**src/rtl/my_pkg.sv**
```systemverilog
// Shared fetch-path widths, reset PC and the decode-facing {pc, instr} payload.
package my_pkg;

    localparam int unsigned ADDR_WIDTH = 32;
    localparam int unsigned DATA_WIDTH = 32;
    localparam logic [ADDR_WIDTH-1:0] RESET_PC = ADDR_WIDTH'('h0000_1000);

    typedef struct packed {
        logic [ADDR_WIDTH-1:0] pc;
        logic [DATA_WIDTH-1:0] instr;
    } fetch_entry_t;

    // Word-align an address by clearing the byte offset.
    function automatic logic [ADDR_WIDTH-1:0] word_align(input logic [ADDR_WIDTH-1:0] addr);
        return {addr[ADDR_WIDTH-1:2], 2'b00};
    endfunction

endpackage

```
**src/rtl/fetch_fifo.sv**
```systemverilog
// Small synchronous FIFO with flush; head entry is presented combinationally from storage.
module fetch_fifo #(
    parameter int unsigned WIDTH = 32,
    parameter int unsigned DEPTH = 2
) (
    input  logic                       clk,
    input  logic                       rst_n,
    input  logic                       flush_i,
    input  logic                       push_i,
    input  logic [WIDTH-1:0]           wdata_i,
    input  logic                       pop_i,
    output logic [WIDTH-1:0]           rdata_o,
    output logic [$clog2(DEPTH):0]     count_o,
    output logic                       full_o,
    output logic                       empty_o
);

    localparam int unsigned AW = $clog2(DEPTH);
    localparam int unsigned CW = AW + 1;

    logic [WIDTH-1:0] mem_q [DEPTH];
    logic [AW-1:0]    wr_ptr_q, wr_ptr_d;
    logic [AW-1:0]    rd_ptr_q, rd_ptr_d;
    logic [CW-1:0]    count_q, count_d;
    logic             do_push, do_pop;

    assign full_o  = (count_q == CW'(DEPTH));
    assign empty_o = (count_q == '0);
    assign count_o = count_q;
    assign rdata_o = mem_q[rd_ptr_q];

    // A push into a full queue is only allowed when the head leaves in the same cycle.
    assign do_pop  = pop_i & ~empty_o;
    assign do_push = push_i & (~full_o | do_pop);

    always_comb begin
        wr_ptr_d = wr_ptr_q;
        rd_ptr_d = rd_ptr_q;
        count_d  = count_q;
        if (flush_i) begin
            wr_ptr_d = '0;
            rd_ptr_d = '0;
            count_d  = '0;
        end else begin
            if (do_push) wr_ptr_d = wr_ptr_q + AW'(1);
            if (do_pop)  rd_ptr_d = rd_ptr_q + AW'(1);
            if (do_push && !do_pop)      count_d = count_q + CW'(1);
            else if (!do_push && do_pop) count_d = count_q - CW'(1);
        end
    end

    always_ff @(posedge clk or negedge rst_n) begin
        if (!rst_n) begin
            wr_ptr_q <= '0;
            rd_ptr_q <= '0;
            count_q  <= '0;
        end else begin
            wr_ptr_q <= wr_ptr_d;
            rd_ptr_q <= rd_ptr_d;
            count_q  <= count_d;
        end
    end

    // Storage needs no reset: an entry is only read after it has been written.
    always_ff @(posedge clk) begin
        if (do_push && !flush_i) mem_q[wr_ptr_q] <= wdata_i;
    end

endmodule

```
**src/rtl/ifu_fetch.sv**
```systemverilog
// Instruction fetch unit: closes the PC loop, issues credit-limited word fetches,
// tags in-order responses with their PC and queues them for decode; redirects flush.
module ifu_fetch
    import my_pkg::*;
#(
    parameter int unsigned DEPTH = 2
) (
    input  logic                  clk,
    input  logic                  rst_n,
    input  logic [ADDR_WIDTH-1:0] pc_current,
    output logic [ADDR_WIDTH-1:0] pc_next,
    input  logic                  redirect_valid,
    input  logic [ADDR_WIDTH-1:0] redirect_pc,
    output logic                  imem_req_valid,
    input  logic                  imem_req_ready,
    output logic [ADDR_WIDTH-1:0] imem_req_addr,
    input  logic                  imem_rsp_valid,
    input  logic [DATA_WIDTH-1:0] imem_rsp_data,
    output logic                  id_valid,
    input  logic                  id_ready,
    output logic [ADDR_WIDTH-1:0] id_pc,
    output logic [DATA_WIDTH-1:0] id_instr
);

    localparam int unsigned CW = $clog2(DEPTH) + 1;
    localparam int unsigned SW = CW + 1;
    localparam int unsigned EW = $bits(fetch_entry_t);

    logic          run_q;
    logic [CW-1:0] outst_q, outst_d;
    logic [CW-1:0] kill_q, kill_d;

    logic [CW-1:0]         iq_count, tq_count;
    logic                  iq_full, iq_empty, tq_full, tq_empty;
    logic [ADDR_WIDTH-1:0] tag_head;
    fetch_entry_t          iq_wdata, iq_rdata;

    logic credit, req_fire, rsp_fire, drop, iq_push, id_fire;
    logic unused_fifo_c;

    // Killed requests still hold credit until their response returns.
    assign credit   = ({1'b0, outst_q} + {1'b0, iq_count}) < SW'(DEPTH);
    assign imem_req_valid = run_q & credit & ~redirect_valid;
    assign imem_req_addr  = pc_current;
    assign req_fire = imem_req_valid & imem_req_ready;

    // A response with nothing outstanding is a protocol error and is ignored.
    assign rsp_fire = imem_rsp_valid & (outst_q != '0);
    assign drop     = (kill_q != '0) | redirect_valid;
    assign iq_push  = rsp_fire & ~drop;

    assign id_valid = (iq_count != '0);
    assign id_fire  = id_valid & id_ready;
    assign id_pc    = iq_rdata.pc;
    assign id_instr = iq_rdata.instr;

    assign iq_wdata.pc    = tag_head;
    assign iq_wdata.instr = imem_rsp_data;

    always_comb begin
        pc_next = pc_current;
        if (redirect_valid)  pc_next = word_align(redirect_pc);
        else if (req_fire)   pc_next = pc_current + ADDR_WIDTH'(4);
    end

    always_comb begin
        outst_d = outst_q;
        kill_d  = kill_q;
        if (req_fire && !rsp_fire)      outst_d = outst_q + CW'(1);
        else if (!req_fire && rsp_fire) outst_d = outst_q - CW'(1);
        // Everything still in flight after this cycle's response belongs to the old path.
        if (redirect_valid)                 kill_d = outst_q - CW'(rsp_fire);
        else if (rsp_fire && kill_q != '0)  kill_d = kill_q - CW'(1);
    end

    always_ff @(posedge clk or negedge rst_n) begin
        if (!rst_n) begin
            run_q   <= 1'b0;
            outst_q <= '0;
            kill_q  <= '0;
        end else begin
            run_q   <= 1'b1;
            outst_q <= outst_d;
            kill_q  <= kill_d;
        end
    end

    fetch_fifo #(
        .WIDTH (ADDR_WIDTH),
        .DEPTH (DEPTH)
    ) u_tag_q (
        .clk     (clk),
        .rst_n   (rst_n),
        .flush_i (1'b0),
        .push_i  (req_fire),
        .wdata_i (pc_current),
        .pop_i   (rsp_fire),
        .rdata_o (tag_head),
        .count_o (tq_count),
        .full_o  (tq_full),
        .empty_o (tq_empty)
    );

    fetch_fifo #(
        .WIDTH (EW),
        .DEPTH (DEPTH)
    ) u_instr_q (
        .clk     (clk),
        .rst_n   (rst_n),
        .flush_i (redirect_valid),
        .push_i  (iq_push),
        .wdata_i (iq_wdata),
        .pop_i   (id_fire),
        .rdata_o (iq_rdata),
        .count_o (iq_count),
        .full_o  (iq_full),
        .empty_o (iq_empty)
    );

    assign unused_fifo_c = ^{tq_count, tq_full, tq_empty, iq_full, iq_empty};

endmodule

```
**config.mk**
```make
export PLATFORM = asap7
export DESIGN_NAME = ifu_fetch
export DESIGN_NICKNAME = d
export VERILOG_FILES = /design/src/rtl/my_pkg.sv /design/src/rtl/fetch_fifo.sv /design/src/rtl/ifu_fetch.sv
export SDC_FILE = /design/constraint.sdc
export NUM_CORES = 1
export LEC_CHECK = 0
export ABC_AREA = 0
export BUFFER_PORTS_ARGS = -buffer_cell BUFx2_ASAP7_75t_R
export CORE_ASPECT_RATIO = 0.5
export CORE_MARGIN = 2
export CORE_UTILIZATION = 56
export CORNER = TC
export DETAILED_ROUTE_END_ITERATION = 6
export PLACE_DENSITY = 0.87
export SETUP_SLACK_MARGIN = 30.0
export SYNTH_ARGS = -nofsm -noshare
export SYNTH_HDL_FRONTEND = slang
export SYNTH_SLANG_ARGS = --single-unit
```
**constraint.sdc**
```tcl
# times in ps, capacitances in fF
create_clock -name clk -period 340 [get_ports clk]
set_input_delay 17 -clock clk [delete_from_list [all_inputs] [get_ports clk]]
set_output_delay 17 -clock clk [all_outputs]
set_load 5 [all_outputs]
```
**asap7_excerpts/config.mk**
```make
# Excerpt of asap7/config.mk
# The design's config.mk overrides what is set with ?=.
export DONT_USE_CELLS          = *x1p*_ASAP7* *xp*_ASAP7*
export DONT_USE_CELLS          += SDF* ICG*
export IO_PLACER_H             ?= M4
export IO_PLACER_V             ?= M5
export PLACE_DENSITY ?= 0.60
export MIN_ROUTING_LAYER       ?= M2
export MIN_CLK_ROUTING_LAYER   ?= M4
export MAX_ROUTING_LAYER       ?= M7
```
**asap7_excerpts/tech.lef**
```lef
# Excerpt of asap7/lef/asap7_tech_1x_201209.lef
LAYER M1
  TYPE ROUTING ;
  DIRECTION VERTICAL ;
  PITCH 0.036 ;
  WIDTH 0.018 ;
END M1
LAYER M2
  TYPE ROUTING ;
  DIRECTION HORIZONTAL ;
  WIDTH 0.018 ;
  PITCH 0.045 0.036 ;
END M2
LAYER M3
  TYPE ROUTING ;
  DIRECTION VERTICAL ;
  PITCH 0.036 ;
  WIDTH 0.018 ;
END M3
LAYER M4
  TYPE ROUTING ;
  DIRECTION HORIZONTAL ;
  PITCH 0.048 ;
  WIDTH 0.024 ;
END M4
LAYER M5
  TYPE ROUTING ;
  DIRECTION VERTICAL ;
  PITCH 0.048 ;
  WIDTH 0.024 ;
END M5
LAYER M6
  TYPE ROUTING ;
  DIRECTION HORIZONTAL ;
  PITCH 0.064 ;
  WIDTH 0.032 ;
END M6
LAYER M7
  TYPE ROUTING ;
  DIRECTION VERTICAL ;
  PITCH 0.064 ;
  WIDTH 0.032 ;
  TYPE ROUTING ;
  DIRECTION VERTICAL ;
END M7
# Excerpt of asap7/lef/asap7sc7p5t_28_R_1x_220121a.lef
SITE asap7sc7p5t
  CLASS CORE ;
  SIZE 0.054 BY 0.270 ;
END asap7sc7p5t
```
**asap7_excerpts/setRC.tcl**
```tcl
# Excerpt of asap7/setRC.tcl
# kohm/um and fF/um, for estimates until the routed wires are extracted.
set_layer_rc -layer M2 -resistance 4.62311E-02 -capacitance 1.84542E-01
set_layer_rc -layer M3 -resistance 3.63251E-02 -capacitance 1.53955E-01
set_layer_rc -layer M4 -resistance 2.03083E-02 -capacitance 1.89434E-01
set_layer_rc -layer M5 -resistance 1.93005E-02 -capacitance 1.71593E-01
set_layer_rc -layer M6 -resistance 1.18619E-02 -capacitance 1.76146E-01
set_layer_rc -layer M7 -resistance 1.25311E-02 -capacitance 1.47030E-01
set_wire_rc -signal -resistance 3.23151E-02 -capacitance 1.73323E-01
set_wire_rc -clock -resistance 5.13971E-02 -capacitance 1.44549E-01
```
**asap7_excerpts/cells.lib**
```liberty
/* Parts of the Liberty data used for synthesis and timing (excerpt, values as in the source).
   Cells: for some kinds of gate, the type with the most total area after synthesis of run 1. Some
   cells of the worst setup path after synthesis of run 1 are included. Delay tables are given for
   some arcs of that path. Units and nominal conditions, the same in each file, are given once.
   Everything else is left out. */
/* asap7/lib/NLDM/asap7sc7p5t_AO_RVT_TT_nldm_211120.lib.gz */
library (asap7sc7p5t_AO_RVT_TT_nldm_211120) {
  delay_model : table_lookup;
  capacitive_load_unit (1,ff);
  leakage_power_unit : "1pW";
  time_unit : "1ps";
  voltage_unit : "1V";
  nom_temperature : 25;
  nom_voltage : 0.7;
  operating_conditions (PVT_0P7V_25C) {
    process : 1;
    temperature : 25;
    voltage : 0.7;
  }
  cell (AO21x1_ASAP7_75t_R) {
    area : 0.08748;
    leakage_power () {
      value : 121.333;
    }
    pin (Y) {
      direction : output;
      function : "(A1 * A2) + (B)";
    }
    pin (A1) {
      direction : input;
      capacitance : 0.556025;
    }
    pin (A2) {
      direction : input;
      capacitance : 0.57002;
    }
    pin (B) {
      direction : input;
      capacitance : 0.570737;
    }
  }
}
/* asap7/lib/NLDM/asap7sc7p5t_OA_RVT_TT_nldm_211120.lib.gz */
library (asap7sc7p5t_OA_RVT_TT_nldm_211120) {
  lu_table_template (delay_template_7x7_x1) {
    variable_1 : input_net_transition;
    variable_2 : total_output_net_capacitance;
  }
  cell (OA21x2_ASAP7_75t_R) {
    area : 0.10206;
    leakage_power () {
      value : 177.822;
    }
    pin (Y) {
      direction : output;
      function : "(A1 * B) + (A2 * B)";
    }
    pin (A1) {
      direction : input;
      capacitance : 0.554684;
    }
    pin (A2) {
      direction : input;
      capacitance : 0.584891;
    }
    pin (B) {
      direction : input;
      capacitance : 0.572654;
    }
  }
  cell (OA31x2_ASAP7_75t_R) {
    area : 0.2187;
    pin (Y) {
      direction : output;
      function : "(A1 * B1) + (A2 * B1) + (A3 * B1)";
      timing () {
        related_pin : "A3";
        timing_sense : positive_unate;
        timing_type : combinational;
        cell_rise (delay_template_7x7_x1) {
          index_1 ("5, 10, 20, 40, 80, 160, 320");
          index_2 ("1.44, 2.88, 5.76, 11.52, 23.04, 46.08, 92.16");
          values ( \
            "25.0597, 28.948, 35.5849, 47.5392, 70.5684, 116.254, 207.462", \
            "26.418, 30.3392, 36.9512, 48.9353, 71.9606, 117.645, 208.855", \
            "29.3961, 33.2785, 39.8913, 51.8587, 74.8906, 120.668, 211.832", \
            "35.1633, 39.0822, 45.7021, 57.6546, 80.714, 126.412, 217.638", \
            "43.4085, 47.4747, 54.2281, 66.5204, 89.6147, 135.322, 226.557", \
            "55.3356, 59.6919, 66.6801, 78.7915, 102.048, 148.162, 239.359", \
            "71.7353, 76.673, 84.1675, 96.7368, 119.841, 165.786, 257.357" \
          );
        }
      }
    }
    pin (A1) {
      direction : input;
      capacitance : 0.881756;
    }
    pin (A2) {
      direction : input;
      capacitance : 0.886317;
    }
    pin (A3) {
      direction : input;
      capacitance : 1.06364;
    }
    pin (B1) {
      direction : input;
      capacitance : 0.5018;
    }
  }
}
/* asap7/lib/NLDM/asap7sc7p5t_SEQ_RVT_TT_nldm_220123.lib */
library (asap7sc7p5t_SEQ_RVT_TT_nldm_220123) {
  lu_table_template (delay_template_7x7) {
    variable_1 : input_net_transition;
    variable_2 : total_output_net_capacitance;
  }
  cell (DFFASRHQNx1_ASAP7_75t_R) {
    area : 0.37908;
    pin (QN) {
      direction : output;
      function : "IQN";
      timing () {
        related_pin : "CLK";
        timing_sense : non_unate;
        timing_type : rising_edge;
        cell_rise (delay_template_7x7) {
          index_1 ("5, 10, 20, 40, 80, 160, 320");
          index_2 ("0.72, 1.44, 2.88, 5.76, 11.52, 23.04, 46.08");
          values ( \
            "51.286, 56.4726, 65.0016, 79.1087, 103.387, 149.391, 240.437", \
            "53.0107, 58.1956, 66.7304, 80.8384, 105.117, 151.12, 242.151", \
            "56.3661, 61.5683, 70.0939, 84.197, 108.496, 154.343, 245.679", \
            "61.9452, 67.1315, 75.668, 89.7751, 114.05, 160.054, 251.087", \
            "69.8395, 75.034, 83.5705, 97.6775, 121.97, 167.944, 259.157", \
            "80.5917, 85.7686, 94.3048, 108.414, 132.658, 178.637, 269.669", \
            "94.6007, 99.7828, 108.309, 122.414, 146.703, 192.672, 283.54" \
          );
        }
      }
    }
    pin (CLK) {
      direction : input;
      capacitance : 0.462899;
    }
    pin (D) {
      direction : input;
      capacitance : 0.561679;
    }
    pin (RESETN) {
      direction : input;
      capacitance : 0.73979;
    }
    pin (SETN) {
      direction : input;
      capacitance : 1.07945;
    }
    ff (IQN,IQNN) {
      clear : "!SETN";
      clocked_on : "CLK";
      next_state : "!D";
      preset : "!RESETN";
    }
  }
  cell (DFFHQNx1_ASAP7_75t_R) {
    area : 0.2916;
    leakage_power () {
      value : 229.737;
    }
    pin (QN) {
      direction : output;
      function : "IQN";
    }
    pin (CLK) {
      direction : input;
      capacitance : 0.474736;
    }
    pin (D) {
      direction : input;
      capacitance : 0.558822;
    }
    ff (IQN,IQNN) {
      clocked_on : "CLK";
      next_state : "!D";
    }
  }
}
/* asap7/lib/NLDM/asap7sc7p5t_SIMPLE_RVT_TT_nldm_211120.lib.gz */
library (asap7sc7p5t_SIMPLE_RVT_TT_nldm_211120) {
  lu_table_template (delay_template_7x7_x1) {
    variable_1 : input_net_transition;
    variable_2 : total_output_net_capacitance;
  }
  cell (AND2x2_ASAP7_75t_R) {
    area : 0.08748;
    pin (Y) {
      direction : output;
      function : "(A * B)";
      timing () {
        related_pin : "B";
        timing_sense : positive_unate;
        timing_type : combinational;
        cell_rise (delay_template_7x7_x1) {
          index_1 ("5, 10, 20, 40, 80, 160, 320");
          index_2 ("1.44, 2.88, 5.76, 11.52, 23.04, 46.08, 92.16");
          values ( \
            "19.3874, 22.9997, 29.2926, 41.028, 63.9819, 109.645, 200.823", \
            "21.042, 24.6474, 30.9179, 42.684, 65.5665, 111.298, 202.421", \
            "24.0901, 27.6689, 33.958, 45.7099, 68.6626, 114.338, 205.529", \
            "29.1856, 32.8519, 39.2134, 50.9233, 73.883, 119.549, 210.757", \
            "35.9253, 39.6315, 46.0417, 57.8838, 80.9535, 126.654, 217.862", \
            "44.7857, 48.6958, 55.1477, 66.9493, 90.0904, 136.087, 227.247", \
            "55.5272, 59.9823, 66.7524, 78.5316, 101.355, 147.208, 238.648" \
          );
        }
      }
    }
    pin (A) {
      direction : input;
      capacitance : 0.483326;
    }
    pin (B) {
      direction : input;
      capacitance : 0.526322;
    }
  }
  cell (NAND2x1_ASAP7_75t_R) {
    area : 0.08748;
    leakage_power () {
      value : 91.2355;
    }
    pin (Y) {
      direction : output;
      function : "(!A) + (!B)";
    }
    pin (A) {
      direction : input;
      capacitance : 0.990183;
    }
    pin (B) {
      direction : input;
      capacitance : 0.990331;
    }
  }
  cell (NOR2x1_ASAP7_75t_R) {
    area : 0.08748;
    leakage_power () {
      value : 82.0628;
    }
    pin (Y) {
      direction : output;
      function : "(!A * !B)";
    }
    pin (A) {
      direction : input;
      capacitance : 1.00136;
    }
    pin (B) {
      direction : input;
      capacitance : 1.01718;
    }
  }
}
```
Use of the excerpt's cells after synthesis of run 1
instances and area
  cell type         count  area of all instances (um^2)
  DFFHQNx1          192    55.987
  AO21x1            200    17.496
  NOR2x1            195    17.059
  OA21x2            100    10.206
  NAND2x1           106    9.273
  DFFASRHQNx1       13     4.928
  AND2x2            40     3.499
  OA31x2            5      1.094
  other types (28)  361    31.901
  all cells         1212   151.442

Slew, load and delay along the worst setup path after synthesis of run 1
No wires, ideal clock.

launch
  path kind = register to output
  clock arrival at the launching flip-flop = 0.0 ps

arc by arc
  cell type    pins       edges         input slew (ps)  fanout  load capacitance (fF)  arc delay (ps)  output arrival (ps)
  DFFASRHQNx1  CLK -> QN  rise -> rise  0.0              5       4.60                   71.7            71.7
  AND2x2       B -> Y     rise -> rise  53.6             3       1.51                   31.7            103.4
  AND4x2       B -> Y     rise -> rise  13.4             5       3.27                   41.9            145.3
  BUFx6f       A -> Y     rise -> rise  25.2             10      6.29                   23.8            169.1
  AND4x2       C -> Y     rise -> rise  13.9             3       3.04                   42.3            211.4
  AND3x1       C -> Y     rise -> rise  24.2             1       1.06                   28.4            239.8
  OA31x2       A3 -> Y    rise -> rise  15.8             1       5.00                   36.9            276.8

at the end point
  arrival time = 276.8 ps
  data required time = 323.0 ps
  slack = 46.2 ps

==> results_dict.tcl, run 1 <==
set metrics [dict create \
    status "complete, but fails checks" \
    failed_checks "setup timing" \
    arrival_ps 361 \
    ys_warn_count 1 \
    fin_skew_ps 8.09 \
    nNetsFinal 1759 \
    grt_max_degree 65 \
    clkSinkCount 205 \
    drive_gt1_frac 0.533 \
    diodes 0 \
    syn_avg_cell_area_sq_um 0.125 \
    core.rowCount 42 \
    async_reset_ff_frac 0.0634 \
    synth_area_sq_um 151 \
    rsz0062_at_grt "yes" \
    gp_congestion 0.587 \
    firstDrtPassIters 4 \
    p_per_area_mw_per_mm2 21600 \
    yosysTopAreaCell "DFFHQNx1" \
    finalSetupViolations 122 \
    drt_wl_total_mm 4.40 \
    gr-total-overflow 0 \
    numPortBuffers 229 \
    startpoint_type "flip-flop" \
    drtIter0Drc 292 \
    initial_core_util 0.576 \
    cts_made_buffers 12 \
    postPlaceCellArea_sq_um 164 \
    clockBufferDepth 3 \
    cpMostUsedCell "BUFx6f" \
    viasPerCell 7.26 \
    design_area_sq_um 207 \
    crit_chain "OA21x2 > AND4x2 > BUFx6f > BUFx6f > AND3x1 > XOR2x2 > AO21x1 > BUFx3" \
    cpPeakStageDelay_ps 62 \
    critical_path_required_ps 323 \
    dp_hpwl_mm 2.40 \
    synthCells 1212 \
    fin_crit_sh 1.11 \
    grt_pass1_wl_mm 5.69 \
    worst-setup-path-type "reg2out" \
    worst_path_max_delay_cell "DFFASRHQNx1" \
    hold_violations 0 \
    cts_tree "done" \
    num_vias 12700 \
    final_antenna_net_count 0 \
    yosysMostFrequentCell "AO21x1" \
    path_clk_slew_ps 21 \
    ys_seq_area_frac 0.402 \
    drc 0 \
    ys.flop_type "DFFHQNx1" \
    slew_headroom 0.599 \
    slew_viol_final 0 \
    area_growth_pct 36.8 \
    stdcell_count 1747 \
    peakVddDrop_v 0.0126 \
    die-area_sq_um 426 \
    pin_count 232 \
    yosys.cell_types.count 36 \
    ys_top_cells_by_count "200 x AO21x1, 195 x NOR2x1, 192 x DFFHQNx1" \
    insertion_delay_ps 80 \
    hold_path_class "in2reg" \
    cp_max_fo 8 \
    wl_per_cell_um 2.52 \
    synth.area.top_cells "DFFHQNx1 37%, AO21x1 12%, NOR2x1 11%" \
    cts.htree.levels 1 \
    setup_ws_ps -37.5 \
    nFillCells 924 \
    cap_violations 0 \
    yosysTopAreaCellShare 0.370 \
    die_h_um 15.6 \
    die_w_um 27.3 \
    track_usage 0.102 \
    tightestPinTransition_ps 128 \
    power_mw 4.48 \
    dp.cells 1459 \
    endpoint_kind "primary output" \
    ys_ff_latch 205 \
    final_util 0.788 \
    setup_tns_ps -1212 \
    grt_pass1_vias 11200 \
    core_sq_um 263 \
    max_freq_ghz 2.65 \
    cts-root-buf "BUFx8" \
    fin_crit_ps 378 \
    p_leak_nw 207 \
]
==> logic make-up (layout without fill, tap and decap cells) <==
| family | count (synthesis) | in the layout | synth area share |
|---|---|---|---|
| AO/OA/AOI/OAI | 347 | 347 | 0.221 |
| XOR/XNOR | 31 | 31 | 0.0329 |
| other | 1 | 14 | 0.000289 |
| flip-flops | 205 | 205 | 0.402 |
| AND/OR/NAND/NOR | 405 | 405 | 0.240 |
| buffers and inverters | 223 | 661 | 0.104 |
==> timing repair <==
| item | 4_1_cts | 5_1_grt |
|---|---|---|
| resized for setup | 102 | 242 |
| pin swaps | 20 | 15 |
| setup buffers | 11 | 38 |
| hold buffers | 180 | 2 |
| gates cloned | 7 | 30 |
| setup endpoints to repair | 123 | 195 |
| endpoints found under the hold margin | 146 | 2 |
==> sequential cells by signal, summed over array words and instances (netlist names) <==
signal and cells:
u_instr_q.mem_q 128, u_tag_q.wr_ptr_q 1, u_instr_q.wr_ptr_q 1, u_tag_q.rd_ptr_q 1, u_tag_q.count_o 2, u_instr_q.count_o 2, outst_q 2, u_tag_q.mem_q 64
u_instr_q.rd_ptr_q 1, run_q 1, kill_q 2
==> final cells by class <==
cell class	count	area, sq um	share of cell area
multi-input combinational	783	81.6	0.394
clock buffer	18	4.81	0.0232
inverter	114	4.99	0.0241
tap	84	2.45	0.0118
tie	14	0.612	0.00296
clock inverter	2	0.175	0.000845
timing repair buffer	527	51.5	0.249
sequential	205	60.9	0.294
==> cells in the final DEF, fill, tap and decap left out, drive strengths merged, types with 2 or more instances in the layout <==
cell / n
NOR2: 195
AND4: 23
OA31: 5
XOR2: 22
DFFHQN: 192
NAND2: 107
OA211: 5
OAI21: 2
AOI21: 4
AND2: 40
AO22: 2
INV: 116
OA21: 100
AND3: 22
AO21: 225
OR2: 4
TIEHI: 14
AND5: 9
BUF: 545
OR3: 3
DFFASRHQN: 13
XNOR2: 9
==> worst max-delay path: cells and delay by family, from the launching register on <==
kind	cells	cell delay [ps]
buffers and inverters	3	65
XOR/XNOR	1	28
AO/OA/AOI/OAI	2	47
flip-flops	1	62
AND/OR/NAND/NOR	2	75
==> report_power, final <==
part	total, mW	switching, mW	internal [mW]
combinational	2.17	1.01	1.16
clock	0.554	0.253	0.300
sequential	1.75	0.369	1.38
total	4.48	1.64	2.84
==> through the flow <==
stage | setup WS, ps | hold slack [ps]
2_1_floorplan | 46.2 | -4.16
3_3_place_gp | 34.3 | 25.0
3_5_place_dp | 28.9 | 26.0
4_1_cts | -33.9 | 1.33
5_1_grt | -46.1 | 1.68
6_report | -37.5 | 3.41
==> final timing paths <==
path | startpoint | to | slack [ps] | cells after the start
worst max register to register | outst_q[0] | u_instr_q.mem_q[0][27] | -17 | 12
worst min-delay path | pc_current[26] | u_tag_q.mem_q[1][26] | 3 | 4
worst min register to register | u_tag_q.count_o[0] | u_tag_q.count_o[0] | 70 | 1
max in group asynchronous | rst_n | u_instr_q.wr_ptr_q | 302 | 6
min in group asynchronous | rst_n | run_q | 14 | 6
worst max-delay path | u_instr_q.count_o[0] | pc_next[8] | -38 | 8
==> routing by layer <==
metal,GRT usage,up-vias,routed length (um)
M1,-,4756,-
M2,0.208,6647,1330
M3,0.227,1036,2320
M4,0.0230,247,510
M5,0.0326,0,243
M6,0,0,0
M7,0,-,0
Note: power is estimated with default switching activity, not from simulation.
==> run 2, diff against run 1 <==
--- a/config.mk
+++ b/config.mk
@@ -9,10 +9,10 @@
 export BUFFER_PORTS_ARGS = -buffer_cell BUFx2_ASAP7_75t_R
 export CORE_ASPECT_RATIO = 0.5
 export CORE_MARGIN = 2
-export CORE_UTILIZATION = 56
+export CORE_UTILIZATION = 60
 export CORNER = TC
 export DETAILED_ROUTE_END_ITERATION = 6
-export PLACE_DENSITY = 0.87
+export PLACE_DENSITY = 0.92
 export SETUP_SLACK_MARGIN = 30.0
 export SYNTH_ARGS = -nofsm -noshare
 export SYNTH_HDL_FRONTEND = slang
==> constraint.sdc (replaced) <==
# times in ps, capacitances in fF
create_clock -name clk -period 460 [get_ports clk]
set_input_delay 23 -clock clk [delete_from_list [all_inputs] [get_ports clk]]
set_output_delay 23 -clock clk [all_outputs]
set_load 5 [all_outputs]
==> run 2 against run 1 <==
Net effect: the flow now finishes without violations; sequential power fell by 29%; via count down 9.3%; cell count decreased by 7.2%; largest cell class unchanged.
==> results_dict.tcl, run 2 (synthesis gave the netlist of run 1 again) <==
set metrics [dict create \
    largest_register "u_instr_q.mem_q" \
    status "complete, no violations" \
    min_from "imem_rsp_data[25]" \
    fin_crit_sh 0.921 \
    top_regs "u_instr_q.mem_q: 128 flops, u_tag_q.mem_q: 64 flops" \
    worst-setup-path-type "reg2out" \
    postPlaceCellArea_sq_um 162 \
    grt_pass1_vias 10800 \
    p_per_area_mw_per_mm2 16800 \
    final_cell_mix "384 x BUFx2, 200 x AO21x1, 195 x NOR2x1" \
    m4_usage 0.0243 \
    tightestPinTransition_ps 222 \
    max_freq_ghz 2.36 \
    fin_crit_ps 424 \
    crit_chain "OA21x2 > AND4x2 > AND4x2 > NOR3x1 > OR4x1 > BUFx2" \
    arrival_ps 401 \
    area_growth_pct 18.3 \
    route.m4.wl_um 378 \
    num_vias 11500 \
    initial_core_util 0.610 \
    p_leak_nw 147 \
    startpoint_type "flip-flop" \
    min_path_cells 4 \
    pin_count 232 \
    track_usage 0.0992 \
    drc 0 \
    slew_viol_final 0 \
    cts_made_buffers 12 \
    cpPeakStageDelay_ps 76 \
    core.rowCount 41 \
    cts_tree "done" \
    numPortBuffers 229 \
    worst_path_max_delay_cell "DFFASRHQNx1" \
    hold_violations 0 \
    r2r_cells 8 \
    r2r_slack_ps 57 \
    setup_tns_ps 0 \
    design_area_sq_um 179 \
    fin_skew_ps 9.12 \
    cts-root-buf "BUFx8" \
    core_sq_um 248 \
    nNetsFinal 1635 \
    cts.htree.levels 1 \
    stdcell_count 1621 \
    die-area_sq_um 403 \
    largest_reg_flops 128 \
    multi_input_area_sq_um 74.8 \
    peakVddDrop_v 0.00811 \
    use_m3 0.224 \
    layout_commonest_cell "BUFx2" \
    drive_gt1_frac 0.419 \
    path_clk_slew_ps 20 \
    rsz0062_at_grt "no" \
    timing.rr.end "u_instr_q.mem_q[0][15]" \
    endpoint_kind "primary output" \
    slew_headroom 0.305 \
    die_h_um 15.2 \
    grt-busiest-layer "M3" \
    final_util 0.722 \
    min_to "u_instr_q.mem_q[1][25]" \
    final_antenna_net_count 0 \
    rr_startpoint "outst_q[0]" \
    wl_m2_mm 1.12 \
    nFillCells 1036 \
    dp_hpwl_mm 2.36 \
    power_mw 3.02 \
    cap_violations 0 \
    grt_pass1_wl_mm 5.35 \
    insertion_delay_ps 80 \
    drtIter0Drc 315 \
    cpMostUsedCell "AND4x2" \
    dp.cells 1442 \
    die_w_um 26.5 \
    cts_resized 0 \
    clockBufferDepth 3 \
    drt_wl_total_mm 3.49 \
    regArea_sq_um 60.9 \
    gr-total-overflow 0 \
    grt_max_degree 83 \
    hold_path_class "in2reg" \
    cp_max_fo 14 \
    clkSinkCount 205 \
    viasPerCell 7.10 \
    wl_per_cell_um 2.15 \
    grt_use_m2 0.204 \
    firstDrtPassIters 4 \
    critical_path_required_ps 437 \
    diodes 0 \
    gp_congestion 0.576 \
    wl_m3_mm 1.80 \
    finalSetupViolations 0 \
]
## run 2: cell count changes in the layout (fill, tap and decap cells not counted), moves of 3 or more
cell / before / now
BUFx3: 66 / 13
NAND2x1: 103 / 106
NAND2x2: 4 / 1
BUFx6f: 34 / 5
NOR2x2: 109 / 0
BUFx4f: 12 / 2
BUFx2: 367 / 384
NOR2x1: 86 / 195
BUFx12f: 45 / 0
## run 2: area by class of cell
type / count / share of cell area
clock buffers: 19 / 0.0271
clock inverters: 1 / 0.00212
inverters: 114 / 0.0278
multi-input cells: 783 / 0.418
flip-flops and latches: 205 / 0.340
well taps: 82 / 0.0133
tie cells: 14 / 0.00342
repair buffers: 403 / 0.169
## run 2: metal layers
| metal | part of all wire | up-vias |
|---|---|---|
| M1 | - | 4508 |
| M5 | 0.054 | 0 |
| M2 | 0.32 | 6036 |
| M3 | 0.52 | 775 |
| M6 | 0 | 0 |
| M4 | 0.11 | 193 |
| M7 | 0 | - |
## run 2: how the worst max path moves through the flow
| stage | from | slack (ps) | to | cells after the start |
|---|---|---|---|---|
| 2_1_floorplan | outst_q[1] | 160 | pc_next[28] | 6 |
| 3_3_place_gp | outst_q[0] | 109 | pc_next[30] | 6 |
| 3_5_place_dp | outst_q[0] | 102 | u_tag_q.mem_q[1][0] | 7 |
| 4_1_cts | u_instr_q.count_o[0] | 32 | pc_next[30] | 6 |
| 5_1_grt | u_instr_q.count_o[0] | 31 | pc_next[30] | 6 |
| 6_report | u_instr_q.count_o[0] | 36 | pc_next[30] | 6 |
## run 2: through the flow
stage	setup slack, ps	hold WS, ps
floorplan	160	1.84
global placement	109	30.6
detailed placement	102	31.1
CTS	31.9	0.0167
global route	31.1	0.464
finish	36.3	1.38
## run 2: power by group
group / switching (mW) / leakage, nW / internal (mW)
clock: 0.184 / 7.75 / 0.223
sequential: 0.215 / 45.6 / 1.02
combinational: 0.678 / 93.3 / 0.696
## run 2: critical path, delay by kind of cell (launching register included)
family,cells,cell delay [ps]
AND/OR/NAND/NOR,4,178
flip-flops,1,76
AO/OA/AOI/OAI,1,32
buffers and inverters,1,30
## run 2: what timing repair did
action,in CTS,in global routing
hold buffers,150,4
setup endpoints to repair,5,3
setup buffers,1,4
endpoints found under the hold margin,145,4
==> run 3, diff against run 2 <==
==> constraint.sdc (replaced) <==
# times in ps, capacitances in fF
create_clock -name clk -period 490 [get_ports clk]
set_input_delay 24.5 -clock clk [delete_from_list [all_inputs] [get_ports clk]]
set_output_delay 24.5 -clock clk [all_outputs]
set_load 5 [all_outputs]
==> run 3 against run 2 <==
Net effect: clock skew rose by 1.1 ps; sequential power fell by 6%; wire length barely moved; worst setup slack improved by 18 ps; critical endpoint unchanged; largest cell class unchanged; largest power group unchanged.
==> results_dict.tcl, run 3 (synthesis gave the netlist of run 1 again) <==
set metrics [dict create \
    dp_hpwl_mm 2.31 \
    p_leak_nw 145 \
    largest_register "u_instr_q.mem_q" \
    cp_max_fo 14 \
    final_util 0.720 \
    max_freq_ghz 2.29 \
    critical_path_required_ps 466 \
    clockPowerShare 0.122 \
    pin_count 232 \
    arrival_ps 412 \
    initial_core_util 0.610 \
    wl_per_cell_um 2.15 \
    worst-setup-path-type "reg2out" \
    nNetsFinal 1637 \
    fin_crit_ps 436 \
    grt_max_degree 129 \
    core_sq_um 248 \
    hold_violations 0 \
    die_h_um 15.2 \
    finalSetupViolations 0 \
    firstDrtPassIters 4 \
    fin_crit_sh 0.890 \
    grt_pass1_vias 10600 \
    track_usage 0.0990 \
    cts_resized 0 \
    hold_path_class "in2reg" \
    cts_made_buffers 12 \
    layout_commonest_cell "BUFx2" \
    cts.htree.levels 1 \
    internal_power_mw 1.78 \
    p_per_area_mw_per_mm2 15600 \
    clkSinkCount 205 \
    setup_tns_ps 0 \
    path_clk_slew_ps 19 \
    clockBufferDepth 3 \
    cts_tree "done" \
    startpoint_type "flip-flop" \
    drive_gt1_frac 0.419 \
    largest_reg_flops 128 \
    power_mw 2.79 \
    gr-total-overflow 0 \
    grt_pass1_wl_mm 5.33 \
    switchingPower_mw 1.01 \
    viasPerCell 7.11 \
    cap_violations 0 \
    p_seq_frac 0.416 \
    numPortBuffers 229 \
    slew_headroom 0.186 \
    rsz0062_at_grt "no" \
    die_w_um 26.5 \
    tightestPinTransition_ps 261 \
    drc 0 \
    slew_viol_final 0 \
    fin_skew_ps 10.2 \
    num_vias 11500 \
    status "complete, no violations" \
    core.rowCount 41 \
    endpoint_kind "primary output" \
    top_regs "u_instr_q.mem_q: 128 flops, u_tag_q.mem_q: 64 flops" \
    insertion_delay_ps 83 \
    die-area_sq_um 403 \
    peakVddDrop_v 0.00784 \
    cts-root-buf "BUFx8" \
    sw_frac_of_total 0.362 \
    drtIter0Drc 335 \
    diodes 0 \
    gp_congestion 0.565 \
    area_growth_pct 17.9 \
    comb_power_share 0.461 \
    drt_wl_total_mm 3.49 \
    final_antenna_net_count 0 \
    final_cell_mix "392 x BUFx2, 200 x AO21x1, 195 x NOR2x1" \
]
run 3: through the flow:
| step | instances | instance area, sq um | setup slack [ps] | hold slack (ps) |
|---|---|---|---|---|
| after floorplan | 1225 | 152 | 189 | 3.34 |
| after global routing | 1621 | 179 | 43.2 | -0.133 |
| final | 1621 | 179 | 53.9 | 0.507 |
| after detailed placement | 1440 | 162 | 124 | 32.1 |
| after global placement | 1440 | 162 | 131 | 31.4 |
| after CTS | 1611 | 178 | 36.6 | 0.0180 |
run 3: power groups by stage:
stage | Sequential [mW] | Combinational [mW] | Clock, mW
3_3_place_gp | 1.17 | 1.21 | 0
3_5_place_dp | 1.18 | 1.23 | 0
5_1_grt | 1.18 | 1.35 | 0.355
2_1_floorplan | 1.16 | 1.06 | 0
4_1_cts | 1.16 | 1.27 | 0.340
6_report | 1.16 | 1.29 | 0.342
run 3: area by class of cell:
type,instances,area (sq um)
Multi-Input combinational cell,783,74.8
Fill cell,1098,69.5
Sequential cell,205,60.9
Timing Repair Buffer,405,30.3
Inverter,114,4.99
Clock buffer,16,3.88
Tap cell,82,2.39
Clock inverter,2,0.700
Tie cell,14,0.612
run 3: metal layers:
metal,share of wire,track usage,routed length [um]
M2,0.32,0.209,1130
M3,0.51,0.218,1770
M4,0.11,0.0206,370
M5,0.063,0.0326,219
M6,0,0,0
M7,0,0,0
run 3: critical path, cell delays in order, from the launching register on:
cell and delay (ps):
DFFASRHQNx1 81, OA21x2 34, AND4x2 59, AND4x2 55, NOR3x1 23, OR4x1 43, BUFx2 30
run 3: final timing paths:
path                       slack, ps            startpoint                     end  depth (start not counted)
min in group asynchronous          5                 rst_n              outst_q[0]                          5
max reg2reg                       57            outst_q[0]  u_instr_q.mem_q[0][17]                          8
max                               54  u_instr_q.count_o[0]             pc_next[30]                          6
max in group asynchronous        458                 rst_n    u_instr_q.count_o[1]                          5
min                              0.5     imem_rsp_data[10]  u_instr_q.mem_q[1][10]                          4
min reg2reg                       69    u_tag_q.count_o[0]      u_tag_q.count_o[0]                          1
run 3: what timing repair did:
| item | 4_1_cts | 5_1_grt |
|---|---|---|
| hold buffers | 153 | 8 |
| hold endpoints to repair | 146 | 11 |
| setup endpoints to repair | 0 | 2 |
| setup buffers | 0 | 2 |
